`src/rtl/gap_fill_scheduler_pkg.sv`:
```
// Shared types and sizing for the gap-fill interpolation scheduler.
// Holds channel/sample widths, divider cycle count and the FSM state enum.
package gap_fill_scheduler_pkg;

  localparam int NCH        = 4;
  localparam int W          = 16;
  localparam int DEPTH      = 8;
  localparam int AW         = 3;
  localparam int DIV_CYCLES = W + 1;
  localparam int CHW        = $clog2(NCH);
  localparam int CNTW       = $clog2(DIV_CYCLES + 1);

  typedef enum logic [1:0] {
    IDLE,
    DIV,
    EMIT,
    FIN
  } state_t;

  typedef logic [CHW-1:0] ch_t;

endpackage

```
`src/rtl/gap_fill_scheduler_divider.sv`:
```
// Serial restoring divider with floor correction, fixed DIV_CYCLES latency.
// Ports: clk, reset, start (loads operands), dividend (signed W+1),
//   divisor (unsigned AW+1), q (floor quotient), r (0..divisor-1), ready.
module serial_floor_divider
  import gap_fill_scheduler_pkg::*;
(
  input  logic              clk,
  input  logic              reset,
  input  logic              start,
  input  logic signed [W:0] dividend,
  input  logic [AW:0]       divisor,
  output logic signed [W:0] q,
  output logic [AW:0]       r,
  output logic              ready
);

  logic [W:0]      quo;
  logic [AW:0]     rem;
  logic [AW:0]     dsr;
  logic            neg;
  logic [CNTW-1:0] cnt;
  logic [W:0]      mag;
  logic [AW+1:0]   trial;
  logic [AW+1:0]   diff;
  logic            fits;
  logic [W:0]      quo_p1;

  assign mag    = dividend[W] ? (W+1)'(-dividend)
                              : (W+1)'(dividend);
  assign trial  = {rem, quo[W]};
  assign diff   = trial - {1'b0, dsr};
  assign fits   = trial >= {1'b0, dsr};
  assign quo_p1 = quo + (W+1)'(1);

  always_ff @(posedge clk or posedge reset) begin
    if (reset) begin
      quo   <= '0;
      rem   <= '0;
      dsr   <= '0;
      neg   <= 1'b0;
      cnt   <= '0;
      ready <= 1'b0;
    end else if (start) begin
      quo   <= mag;
      rem   <= '0;
      dsr   <= divisor;
      neg   <= dividend[W];
      cnt   <= CNTW'(DIV_CYCLES);
      ready <= 1'b0;
    end else if (cnt != '0) begin
      quo   <= {quo[W-1:0], fits};
      rem   <= fits ? diff[AW:0] : trial[AW:0];
      cnt   <= cnt - CNTW'(1);
      ready <= (cnt == CNTW'(1));
    end
  end

  // Magnitude divide, then round toward minus infinity for
  // negative dividends so the remainder is always non-negative.
  always_comb begin
    q = $signed(quo);
    r = rem;
    if (neg && rem != '0) begin
      q = -$signed(quo_p1);
      r = dsr - rem;
    end else if (neg) begin
      q = -$signed(quo);
    end
  end

endmodule

```
`src/rtl/gap_fill_scheduler.sv`:
```
// Round-robin scheduler sharing one exact interpolation engine across channels.
// Ports: clk, reset, req/req_last/req_next/req_gap/req_base (per channel),
//   ack, wr_valid/wr_ch/wr_addr/wr_data (ring write), done, busy.
module gap_fill_scheduler
  import gap_fill_scheduler_pkg::*;
(
  input  logic              clk,
  input  logic              reset,
  input  logic [NCH-1:0]    req,
  input  logic [NCH*W-1:0]  req_last,
  input  logic [NCH*W-1:0]  req_next,
  input  logic [NCH*AW-1:0] req_gap,
  input  logic [NCH*AW-1:0] req_base,
  output logic [NCH-1:0]    ack,
  output logic              wr_valid,
  output logic [1:0]        wr_ch,
  output logic [AW-1:0]     wr_addr,
  output logic [W-1:0]      wr_data,
  output logic [NCH-1:0]    done,
  output logic              busy
);

  state_t state;
  ch_t    rr_ptr;
  ch_t    gnt;
  ch_t    cand;
  ch_t    ch_r;
  logic   gnt_ok;

  logic signed [W-1:0] last_in;
  logic signed [W-1:0] next_in;
  logic signed [W-1:0] last_r;
  logic [AW-1:0]       g_in;
  logic [AW-1:0]       base_in;
  logic [AW-1:0]       g_r;
  logic [AW-1:0]       base_r;
  logic [AW-1:0]       k_r;
  logic signed [W:0]   delta_in;
  logic [AW:0]         den_in;
  logic [AW:0]         den_r;

  logic              div_start;
  logic              div_ready;
  logic signed [W:0] div_q;
  logic [AW:0]       div_r;

  logic signed [W:0] acc_q;
  logic signed [W:0] nq;
  logic [AW:0]       acc_r;
  logic [AW:0]       nr_sum;
  logic [AW:0]       nr;
  logic              wrap;
  logic signed [W:0] last_x;
  logic signed [W:0] first_sum;
  logic signed [W:0] next_sum;

  // First requester at or after rr_ptr; descending scan so the
  // smallest offset is the one that sticks.
  always_comb begin
    gnt    = rr_ptr;
    gnt_ok = 1'b0;
    cand   = '0;
    for (int i = NCH - 1; i >= 0; i--) begin
      cand = rr_ptr + ch_t'(i);
      if (req[cand]) begin
        gnt    = cand;
        gnt_ok = 1'b1;
      end
    end
  end

  assign last_in  = req_last[gnt*W +: W];
  assign next_in  = req_next[gnt*W +: W];
  assign g_in     = req_gap[gnt*AW +: AW];
  assign base_in  = req_base[gnt*AW +: AW];
  assign delta_in = {next_in[W-1], next_in}
                  - {last_in[W-1], last_in};
  assign den_in   = {1'b0, g_in} + (AW+1)'(1);
  assign den_r    = {1'b0, g_r} + (AW+1)'(1);

  // Divider loads straight from the granted operands in the
  // grant cycle, so it finishes exactly as DIV ends.
  assign div_start = (state == IDLE) && gnt_ok
                   && (g_in != '0);

  serial_floor_divider u_div (
    .clk      (clk),
    .reset    (reset),
    .start    (div_start),
    .dividend (delta_in),
    .divisor  (den_in),
    .q        (div_q),
    .r        (div_r),
    .ready    (div_ready)
  );

  // Exact step: carry the fractional part as a remainder
  // against g+1 instead of multiplying per sample.
  assign nr_sum    = acc_r + div_r;
  assign wrap      = nr_sum >= den_r;
  assign nr        = wrap ? nr_sum - den_r : nr_sum;
  assign nq        = acc_q + div_q + {{W{1'b0}}, wrap};
  assign last_x    = {last_r[W-1], last_r};
  assign first_sum = last_x + div_q;
  assign next_sum  = last_x + nq;

  assign busy = (state != IDLE);

  always_ff @(posedge clk or posedge reset) begin
    if (reset) begin
      state    <= IDLE;
      rr_ptr   <= '0;
      ack      <= '0;
      done     <= '0;
      wr_valid <= 1'b0;
      wr_ch    <= '0;
      wr_addr  <= '0;
      wr_data  <= '0;
      ch_r     <= '0;
      last_r   <= '0;
      g_r      <= '0;
      base_r   <= '0;
      k_r      <= '0;
      acc_q    <= '0;
      acc_r    <= '0;
    end else begin
      ack      <= '0;
      done     <= '0;
      wr_valid <= 1'b0;
      unique case (state)
        IDLE: begin
          if (gnt_ok) begin
            ack[gnt] <= 1'b1;
            ch_r     <= gnt;
            last_r   <= last_in;
            g_r      <= g_in;
            base_r   <= base_in;
            rr_ptr   <= gnt + ch_t'(1);
            if (g_in == '0) begin
              done[gnt] <= 1'b1;
              state     <= FIN;
            end else begin
              state <= DIV;
            end
          end
        end
        DIV: begin
          if (div_ready) begin
            wr_valid <= 1'b1;
            wr_ch    <= ch_r;
            wr_addr  <= base_r;
            wr_data  <= first_sum[W-1:0];
            acc_q    <= div_q;
            acc_r    <= div_r;
            k_r      <= AW'(1);
            state    <= EMIT;
          end
        end
        EMIT: begin
          if (k_r == g_r) begin
            done[ch_r] <= 1'b1;
            state      <= FIN;
          end else begin
            wr_valid <= 1'b1;
            wr_addr  <= base_r + k_r;
            wr_data  <= next_sum[W-1:0];
            acc_q    <= nq;
            acc_r    <= nr;
            k_r      <= k_r + AW'(1);
          end
        end
        FIN: begin
          state <= IDLE;
        end
        default: state <= IDLE;
      endcase
    end
  end

endmodule

```
`config.mk`:
```
export PLATFORM = asap7
export DESIGN_NAME = gap_fill_scheduler
export DESIGN_NICKNAME = d
export VERILOG_FILES = /design/src/rtl/gap_fill_scheduler_pkg.sv /design/src/rtl/gap_fill_scheduler_divider.sv /design/src/rtl/gap_fill_scheduler.sv
export SDC_FILE = /design/constraint.sdc
export NUM_CORES = 1
export LEC_CHECK = 0
export BUFFER_PORTS_ARGS = -buffer_cell BUFx2_ASAP7_75t_R
export CAP_MARGIN = 40
export CORE_MARGIN = 1.5
export CORE_UTILIZATION = 43
export CORNER = WC
export DETAILED_ROUTE_END_ITERATION = 10
export PLACE_DENSITY = 0.75
export SETUP_SLACK_MARGIN = 10.0
export SYNTH_ARGS = -nofsm -noshare
export SYNTH_HDL_FRONTEND = slang
export SYNTH_SLANG_ARGS = --single-unit
```
`constraint.sdc`:
```
# times in ps, capacitances in fF
create_clock -name clk -period 1640 [get_ports clk]
set_input_delay 492 -clock clk [delete_from_list [all_inputs] [get_ports clk]]
set_output_delay 492 -clock clk [all_outputs]
set_load 2 [all_outputs]
```
==> out/results.txt, run 1 <==
antenna-violating nets left -> 0
Routed WL per cell -> 2.32 um
Rel. slew slack -> 26.7%
Rows -> 76
CP Launch Type -> flop
first-pass GRT wire length -> 6690 um
mean area per synthesized cell -> 0.127 um2
largest net degree at the start of global routing -> 73
crit-path max cell delay -> 119 ps
CTS buffer count -> 17
DR vias -> 14500
drt total wl -> 4300 um
Setup Viol. Count Final -> 0
Final WS setup -> 59.6 ps
grt total ovfl -> 0
Die Wd -> 23.7 um
R2R Path End -> wr_data[15]$_DFFE_PP0P_
setup TNS -> 0 ps
Die ar. -> 561 um2
Yosys cell types -> 47
clock slew seen by the registers of the worst setup and hold paths -> 23 ps
commonest non-fill, non-tap cells in the layout -> 207 x BUFx2, 138 x AO21x1, 117 x INVx1, 113 x DFFASRHQNx1, 113 x TIEHIx1
WP data arrival -> 1676 ps
number of synthesized register bits -> 113
Core Region -> 423 um2
Critical Path RT -> 1735 ps
clock buffer depth -> 2
share of cells above drive strength 1 -> 42.7%
vias in the first global route -> 13100
Final Instance Count excl. Fillers -> 1854
reg2reg start -> u_div.rem[0]$_DFFE_PP0P_
fin. max-slew vios -> 0
pre-CTS setup slack -> 46.8 ps
layout net count -> 1864
f_max -> 633 MHz
Total GRT Usage -> 9.05%
Final Util -> 48.6%
CP endpoint -> wr_data[15]$_DFFE_PP0P_
Syn. warnings -> 1
fillers -> 2148
asr flop ratio synth -> 100%
maximum fanout along the worst path -> 9
crit path time final -> 1580 ps
Ant. Diodes -> 0
Worst-Skew Late Latency -> 129 ps
outcome -> finished clean
most frequent CP cell -> FAx1
flop2flop setup slack -> 60 ps
DRC Markers -> 0
Final Cycle Share -> 96.4%
post-synthesis sequential area ratio -> 23.3%
CP delay by family, top -> compound AO/OA/AOI/OAI gates
1st-pass router iterations -> 4
CTS Hold Bufs -> 0
Vert. Die Dim -> 23.7 um
hold path startpoint -> acc_r[1]$_DFFE_PP0P_
clock sink count -> 113
RSZ-0062 raised after global routing -> no
Netlist Area Pre-Place -> 184 um2
Hold Crit Class -> reg2reg
Area growth syn-to-layout -> 11.8%
dpl cells -> 1820
CTS root buffer -> BUFx4
Cells after Synth -> 1451
hpwl dp -> 3380 um
Bufs and invs on worst path -> 5
Hold Fails Final Rpt -> 0
I/O Pins -> 189
# port buffers -> 188
R2R cell count -> 28
maxcap violations -> 0
Levels on crit path -> 28
Starting Density -> 43.5%
clock skew -> 8.80 ps
gpl congestion -> 0.593
worst setup path startpoint -> u_div.rem[0]$_DFFE_PP0P_
top_reg_cell synth -> DFFASRHQNx1
Via density -> 7.83
H-tree depth -> 4
type of the worst setup path -> reg2reg
most common cell after layout, fill and taps aside -> BUFx2
Crit-path slowest cell -> DFFASRHQNx1
Worst setup EP type -> flop
starting DRC count in detailed routing -> 420
TritonCTS clock tree -> built
worst-margin pin slew -> 235 ps
==> layout make-up <==
type / instances / area (um2) / area share [%]
flip-flops and latches: 113 / 42.8 / 20.8
clock buffers: 19 / 3.62 / 1.76
clock inverters: 13 / 1.49 / 0.723
repair buffers: 214 / 15.9 / 7.74
tie cells: 113 / 4.94 / 2.40
multi-input cells: 1110 / 127 / 61.8
well taps: 152 / 4.43 / 2.15
inverters: 120 / 5.32 / 2.59
==> routing by layer <==
layer  global-route usage [%]  wire (um)
M7                     0.0400          1
M4                       2.93        471
M6                     0.0109          0
M5                       2.18        124
M3                       17.8       2060
M2                       21.2       1640
==> flip-flops by register name, indices dropped and copies added, names as in the netlist <==
name and count:
u_div.quo 17, acc_q 16, last_r 16, wr_data 16, u_div.cnt 5, acc_r 4, ack 4, done 4
u_div.dsr 4, u_div.rem 4, base_r 3, g_r 3, k_r 3, wr_addr 3, ch_r 2, rr_ptr 2
state 2, wr_ch 2, u_div.neg 1, u_div.ready 1, wr_valid 1
==> per-stage QoR <==
stage | hold slack (ps) | instance area, um2
2_1_floorplan | 91.3 | 189
3_3_place_gp | 95.9 | 201
3_5_place_dp | 95.1 | 201
4_1_cts | 96.0 | 206
5_1_grt | 99.5 | 206
6_report | 95.8 | 206
==> Yosys cell counts, types with 13 or more instances <==
master       number  area share, %
AOI21x1          31            2.0
OR2x2            31            1.5
AO32x1           17            1.1
FAx1             17            1.9
OR4x1            13           0.72
AND2x2          108            5.1
OA21x2           80            4.4
BUFx2            88            3.5
OA211x2          79            5.0
AOI211x1         27            2.6
OAI21x1          33            2.1
AND4x1           18            1.0
NOR2x1           63            3.0
AO211x2          27            3.4
DFFASRHQNx1     113             23
AO221x1          13            1.0
AO21x1          138            6.6
MAJx2            25            1.8
NAND2x1          90            4.3
XNOR2x2          71            6.2
XOR2x2           22            1.9
AND3x1           62            2.9
INVx1           120            2.9
OR3x1            57            2.7
==> worst min-delay path by stage <==
stage,cells after the start,endpoint,slack [ps]
6_report,1,acc_r[1]$_DFFE_PP0P_,96
5_1_grt,1,acc_r[1]$_DFFE_PP0P_,100
4_1_cts,1,acc_r[1]$_DFFE_PP0P_,96
3_5_place_dp,1,acc_r[1]$_DFFE_PP0P_,95
3_3_place_gp,2,u_div.cnt[4]$_DFFE_PP0P_,96
2_1_floorplan,1,acc_r[1]$_DFFE_PP0P_,91
==> cell families (layout without fill, tap and decap cells) <==
logic type / after synthesis / in the layout / synth area share, %
AND/OR/NAND/NOR: 469 / 469 / 23.2
XOR/XNOR: 101 / 101 / 8.87
adder cells (fa/ha/maj): 42 / 42 / 3.67
AO/OA/AOI/OAI: 498 / 498 / 33.4
buffers and inverters: 227 / 366 / 7.54
flip-flops: 113 / 113 / 23.3
other: 1 / 113 / 0.0238
==> what timing repair did <==
item,in CTS,in global routing
setup buffers,0,2
resized for setup,0,1
setup endpoints to repair,0,1
hold endpoints to repair,0,0
Power of run 1 is left out: the tool's default activity adds up to more than one toggle a clock period on the data nets, which glitch-free logic cannot reach.
==> run 2: changes to the inputs <==
--- a/config.mk
+++ b/config.mk
@@ -7,11 +7,13 @@
 export LEC_CHECK = 0
 export BUFFER_PORTS_ARGS = -buffer_cell BUFx2_ASAP7_75t_R
 export CAP_MARGIN = 40
+export CELL_PAD_IN_SITES_DETAIL_PLACEMENT = 1
+export CELL_PAD_IN_SITES_GLOBAL_PLACEMENT = 1
 export CORE_MARGIN = 1.5
 export CORE_UTILIZATION = 43
 export CORNER = WC
 export DETAILED_ROUTE_END_ITERATION = 10
-export PLACE_DENSITY = 0.75
+export PLACE_DENSITY = 0.88
 export SETUP_SLACK_MARGIN = 10.0
 export SYNTH_ARGS = -nofsm -noshare
 export SYNTH_HDL_FRONTEND = slang
==> run 2 against run 1 <==
  * Clock-buffer cell count up 7
  * Register-to-register slack is essentially flat
  * Via count rose by 1.3%
  * Global-route usage up 0.76 points
  * Sequential share of layout area is essentially flat
  * Clock skew increased by 0.23 ps
  * Design area up 0.22%
  * Maximum frequency about the same
  * Die area is the same
  * Critical path type unchanged
  * Largest cell class unchanged
==> out/results.txt, run 2 (synthesized netlist as in run 1, its figures left out) <==
Ant. Diodes -> 0
Final Cycle Share -> 96.3%
clock skew -> 9.02 ps
drt total wl -> 4660 um
CTS buffer count -> 17
1st-pass router iterations -> 4
Hold Fails Final Rpt -> 0
hpwl dp -> 3650 um
Rel. slew slack -> 15.0%
Post-DP Area -> 201 um2
Total GRT Usage -> 9.81%
commonest non-fill, non-tap cells in the layout -> 212 x BUFx2, 138 x AO21x1, 117 x INVx1, 113 x DFFASRHQNx1, 113 x TIEHIx1
WP data arrival -> 1674 ps
clock buffer depth -> 2
Critical Path RT -> 1734 ps
most frequent CP cell -> INVx1
Die Wd -> 23.7 um
Hold Crit Class -> reg2reg
final instance area -> 206 um2
H-tree depth -> 4
largest register by flop count -> u_div.quo
Vert. Die Dim -> 23.7 um
Rows -> 76
layout net count -> 1868
first-pass GRT wire length -> 7230 um
most common cell after layout, fill and taps aside -> BUFx2
maximum fanout along the worst path -> 9
grt total ovfl -> 0
worst-margin pin slew -> 272 ps
maxcap violations -> 0
largest net degree at the start of global routing -> 85
M3 routed WL -> 2370 um
antenna-violating nets left -> 0
clock sink count -> 113
WL M2 -> 1700 um
Crit-path slowest cell -> DFFASRHQNx1
Worst setup EP type -> flop
type of the worst setup path -> reg2reg
Starting Density -> 43.5%
starting DRC count in detailed routing -> 383
Final Instance Count excl. Fillers -> 1858
CP delay by family, top -> simple AND/OR/NAND/NOR gates
Core Region -> 423 um2
Via density -> 7.92
f_max -> 633 MHz
# port buffers -> 188
flop2flop setup slack -> 60 ps
CP Launch Type -> flop
gpl congestion -> 0.591
RSZ-0062 raised after global routing -> no
setup TNS -> 0 ps
Setup Viol. Count Final -> 0
CTS root buffer -> BUFx4
Largest register FFs -> 17
vias in the first global route -> 13800
share of cells above drive strength 1 -> 42.8%
crit path time final -> 1580 ps
DRC Markers -> 0
M4 WL -> 473 um
Routed WL per cell -> 2.51 um
Bufs and invs on worst path -> 5
Worst-Skew Late Latency -> 128 ps
outcome -> finished clean
clock slew seen by the registers of the worst setup and hold paths -> 22 ps
dpl cells -> 1821
Die ar. -> 561 um2
crit-path max cell delay -> 108 ps
Area growth syn-to-layout -> 12.1%
DR vias -> 14700
I/O Pins -> 189
fin. max-slew vios -> 0
TritonCTS clock tree -> built
[run 2: per-stage QoR]
| stage | setup WS (ps) | utilization (%) | hold WS [ps] |
|---|---|---|---|
| after floorplan | 73.5 | - | 91.3 |
| after global placement | 55.8 | 47.4 | 95.8 |
| after detailed placement | 42.9 | 47.4 | 95.8 |
| after CTS | 44.4 | 48.6 | 96.8 |
| after global routing | 14.1 | 48.7 | 102 |
| final | 59.9 | 48.7 | 97.5 |
[run 2: final timing paths]
| path | start | endpoint | cells past startpoint |
|---|---|---|---|
| hold / removal | acc_r[1]$_DFFE_PP0P_ | acc_r[1]$_DFFE_PP0P_ | 1 |
| min in group asynchronous | reset | wr_data[14]$_DFFE_PP0P_ | 2 |
| hold reg to reg | acc_r[1]$_DFFE_PP0P_ | acc_r[1]$_DFFE_PP0P_ | 1 |
| setup / recovery | u_div.rem[3]$_DFFE_PP0P_ | wr_data[15]$_DFFE_PP0P_ | 29 |
| max in group asynchronous | reset | last_r[4]$_DFFE_PP0P_ | 3 |
| setup reg to reg | u_div.rem[3]$_DFFE_PP0P_ | wr_data[15]$_DFFE_PP0P_ | 29 |
[run 2: final cells by class]
| type | instances | area [um2] |
|---|---|---|
| fillers | 2896 | 217 |
| multi-input cells | 1110 | 127 |
| flip-flops and latches | 113 | 42.8 |
| repair buffers | 218 | 16.2 |
| inverters | 120 | 5.32 |
| tie cells | 113 | 4.94 |
| clock buffers | 26 | 4.75 |
| well taps | 152 | 4.43 |
| clock inverters | 6 | 0.496 |
[run 2: layer usage]
layer / part of all wire (%) / GRT usage, %
M7: 0 / 0
M6: 0 / 0
M5: 2.6 / 2.04
M4: 10 / 3.42
M3: 51 / 20.7
M2: 37 / 21.5
[run 2: what timing repair did]
action                     in CTS  in global routing
resized for setup               0                  1
setup buffers                   0                  5
setup endpoints to repair       0                  2
hold buffers                    0                  0
Power of run 2 is left out for the same reason.
==> run 3: changes to the inputs <==
--- a/config.mk
+++ b/config.mk
@@ -13,8 +13,11 @@
 export CORE_UTILIZATION = 43
 export CORNER = WC
 export DETAILED_ROUTE_END_ITERATION = 10
-export PLACE_DENSITY = 0.88
+export HOLD_SLACK_MARGIN = 2.0
+export PLACE_DENSITY = 0.89
 export SETUP_SLACK_MARGIN = 10.0
 export SYNTH_ARGS = -nofsm -noshare
 export SYNTH_HDL_FRONTEND = slang
+export SYNTH_HIERARCHICAL = 1
+export SYNTH_MINIMUM_KEEP_SIZE = 0
 export SYNTH_SLANG_ARGS = --single-unit
==> run 3 against run 2 <==
  * Die area down 10%
  * Synthesized cell count down 11%
  * Clock skew down 0.89 ps
  * Routed wire length down 12%
  * Highest routed layer unchanged
  * First-iteration DRC count down 22%
  * Setup slack worse by 6.6 ps
  * Via count down 12%
  * Synthesized area down 12%
  * Largest cell class unchanged
  * Design area down 8.7%
  * Global-route usage down 0.094 points
==> out/results.txt, run 3 <==
Rows -> 71
Rel. slew slack -> 25.5%
Routed WL per cell -> 2.37 um
dpl cells -> 1694
clock skew -> 8.13 ps
Hold Crit Class -> reg2reg
gpl congestion -> 0.559
maxcap violations -> 0
reg2reg start -> u_div/rem[0]$_DFFE_PP0P_
Worst setup EP type -> flop
CP Launch Type -> flop
f_max -> 630 MHz
Critical Path RT -> 1752 ps
WP data arrival -> 1699 ps
CTS root buffer -> BUFx4
Setup Viol. Count Final -> 0
Post-DP Area -> 182 um2
hpwl dp -> 3310 um
maximum fanout along the worst path -> 4
outcome -> finished clean
vias in the first global route -> 12300
crit-path max cell delay -> 107 ps
Final Instance Count excl. Fillers -> 1736
grt total ovfl -> 0
Starting Density -> 43.6%
fin. max-slew vios -> 0
TritonCTS clock tree -> built
type of the worst setup path -> reg2reg
clock slew seen by the registers of the worst setup and hold paths -> 22 ps
I/O Pins -> 189
# port buffers -> 188
Vert. Die Dim -> 22.4 um
Die ar. -> 503 um2
Area growth syn-to-layout -> 16.1%
cell depth of the worst hold path -> 1
Core Region -> 372 um2
Final Util -> 50.7%
Via density -> 7.41
mean area per synthesized cell -> 0.125 um2
worst-margin pin slew -> 238 ps
1st-pass router iterations -> 4
antenna-violating nets left -> 0
Hold Fails Final Rpt -> 0
Final Cycle Share -> 96.7%
fillers -> 2655
DR vias -> 12900
starting DRC count in detailed routing -> 298
flop2flop setup slack -> 53 ps
most common cell after layout, fill and taps aside -> BUFx2
clock sink count -> 113
most frequent CP cell -> FAx1
layout net count -> 1757
R2R Path End -> wr_data[15]$_DFFE_PP0P_
Syn. warnings -> 33
hold path startpoint -> u_div/cnt[4]$_DFFE_PP0P_
Netlist Area Pre-Place -> 162 um2
CTS Hold Bufs -> 0
CTS buffer count -> 17
R2R cell count -> 33
largest net degree at the start of global routing -> 48
Ant. Diodes -> 0
Die Wd -> 22.4 um
commonest non-fill, non-tap cells in the layout -> 223 x BUFx2, 153 x AO21x1, 132 x INVx1, 115 x AND2x2
RSZ-0062 raised after global routing -> yes
share of cells above drive strength 1 -> 43.7%
largest register by flop count -> u_div/quo
clock buffer depth -> 2
Largest register FFs -> 17
Worst-Skew Late Latency -> 126 ps
crit path time final -> 1587 ps
DRC Markers -> 0
first-pass GRT wire length -> 6400 um
Total GRT Usage -> 9.72%
Crit-path slowest cell -> DFFASRHQNx1
final instance area -> 188 um2
H-tree depth -> 4
drt total wl -> 4110 um
Cells after Synth -> 1296
end of the worst hold path -> u_div/cnt[4]$_DFFE_PP0P_
==> run 3: cell count changes in the layout (fill, tap and decap cells not counted), sizes merged, moves of 12 or more <==
cell,before,now
AO211,27,15
AO21,138,155
AND3,63,40
INV,126,146
OA211,79,51
AOI211,27,12
==> run 3: layout make-up <==
class	count	area, um2	share of cell area, %
clock buffers	27	4.96	2.63
clock inverters	5	0.437	0.232
inverters	141	6.36	3.38
multi-input cells	967	108	57.2
flip-flops and latches	113	42.8	22.7
well taps	142	4.14	2.20
tie cells	113	4.94	2.62
repair buffers	228	17.0	9.03
==> run 3: timing repair <==
item | CTS | global route
cloned | 0 | 0
resized for setup | 0 | 7
pin swaps | 3 | 22
setup endpoints to repair | 1 | 3
setup buffers | 2 | 8
hold endpoints to repair | 0 | 0
==> run 3: worst max-delay path by stage <==
stage	startpoint	end	slack (ps)	cells after the start
global placement	req[0]	u_div/quo[2]$_DFFE_PP0P_	4	27
detailed placement	req[0]	u_div/quo[2]$_DFFE_PP0P_	-14	27
floorplan	req[2]	u_div/quo[2]$_DFFE_PP0P_	-0.8	31
global route	u_div/rem[0]$_DFFE_PP0P_	wr_data[15]$_DFFE_PP0P_	-22	33
CTS	u_div/rem[1]$_DFFE_PP0P_	wr_data[15]$_DFFE_PP0P_	10	33
finish	u_div/rem[0]$_DFFE_PP0P_	wr_data[15]$_DFFE_PP0P_	53	33
==> run 3: critical path, delay by kind of cell, from the launching register on <==
kind,cells,cell delay (ps)
adder cells (fa/ha/maj),13,684
buffers and inverters,10,291
flip-flops,1,107
AND/OR/NAND/NOR,5,232
AO/OA/AOI/OAI,5,253
==> run 3: routing by layer <==
layer / global-route usage [%] / vias to the layer above / wire, um
M7: 0 / - / 0
M2: 20.5 / 7129 / 1440
M5: 1.91 / 0 / 83
M6: 0 / 0 / 0
M4: 4.63 / 102 / 518
M3: 20.2 / 774 / 2070
M1: - / 4864 / -
==> run 3: stage by stage <==
stage | setup TNS [ps] | setup slack (ps) | hold WS, ps
after floorplan | -0.760 | -0.760 | 83.4
after global placement | 0 | 4.26 | 86.1
after detailed placement | -14.5 | -14.5 | 88.2
after CTS | 0 | 10.2 | 88.2
after global routing | -22.2 | -22.2 | 91.2
final | 0 | 53.4 | 87.5
Power of run 3 is left out for the same reason.
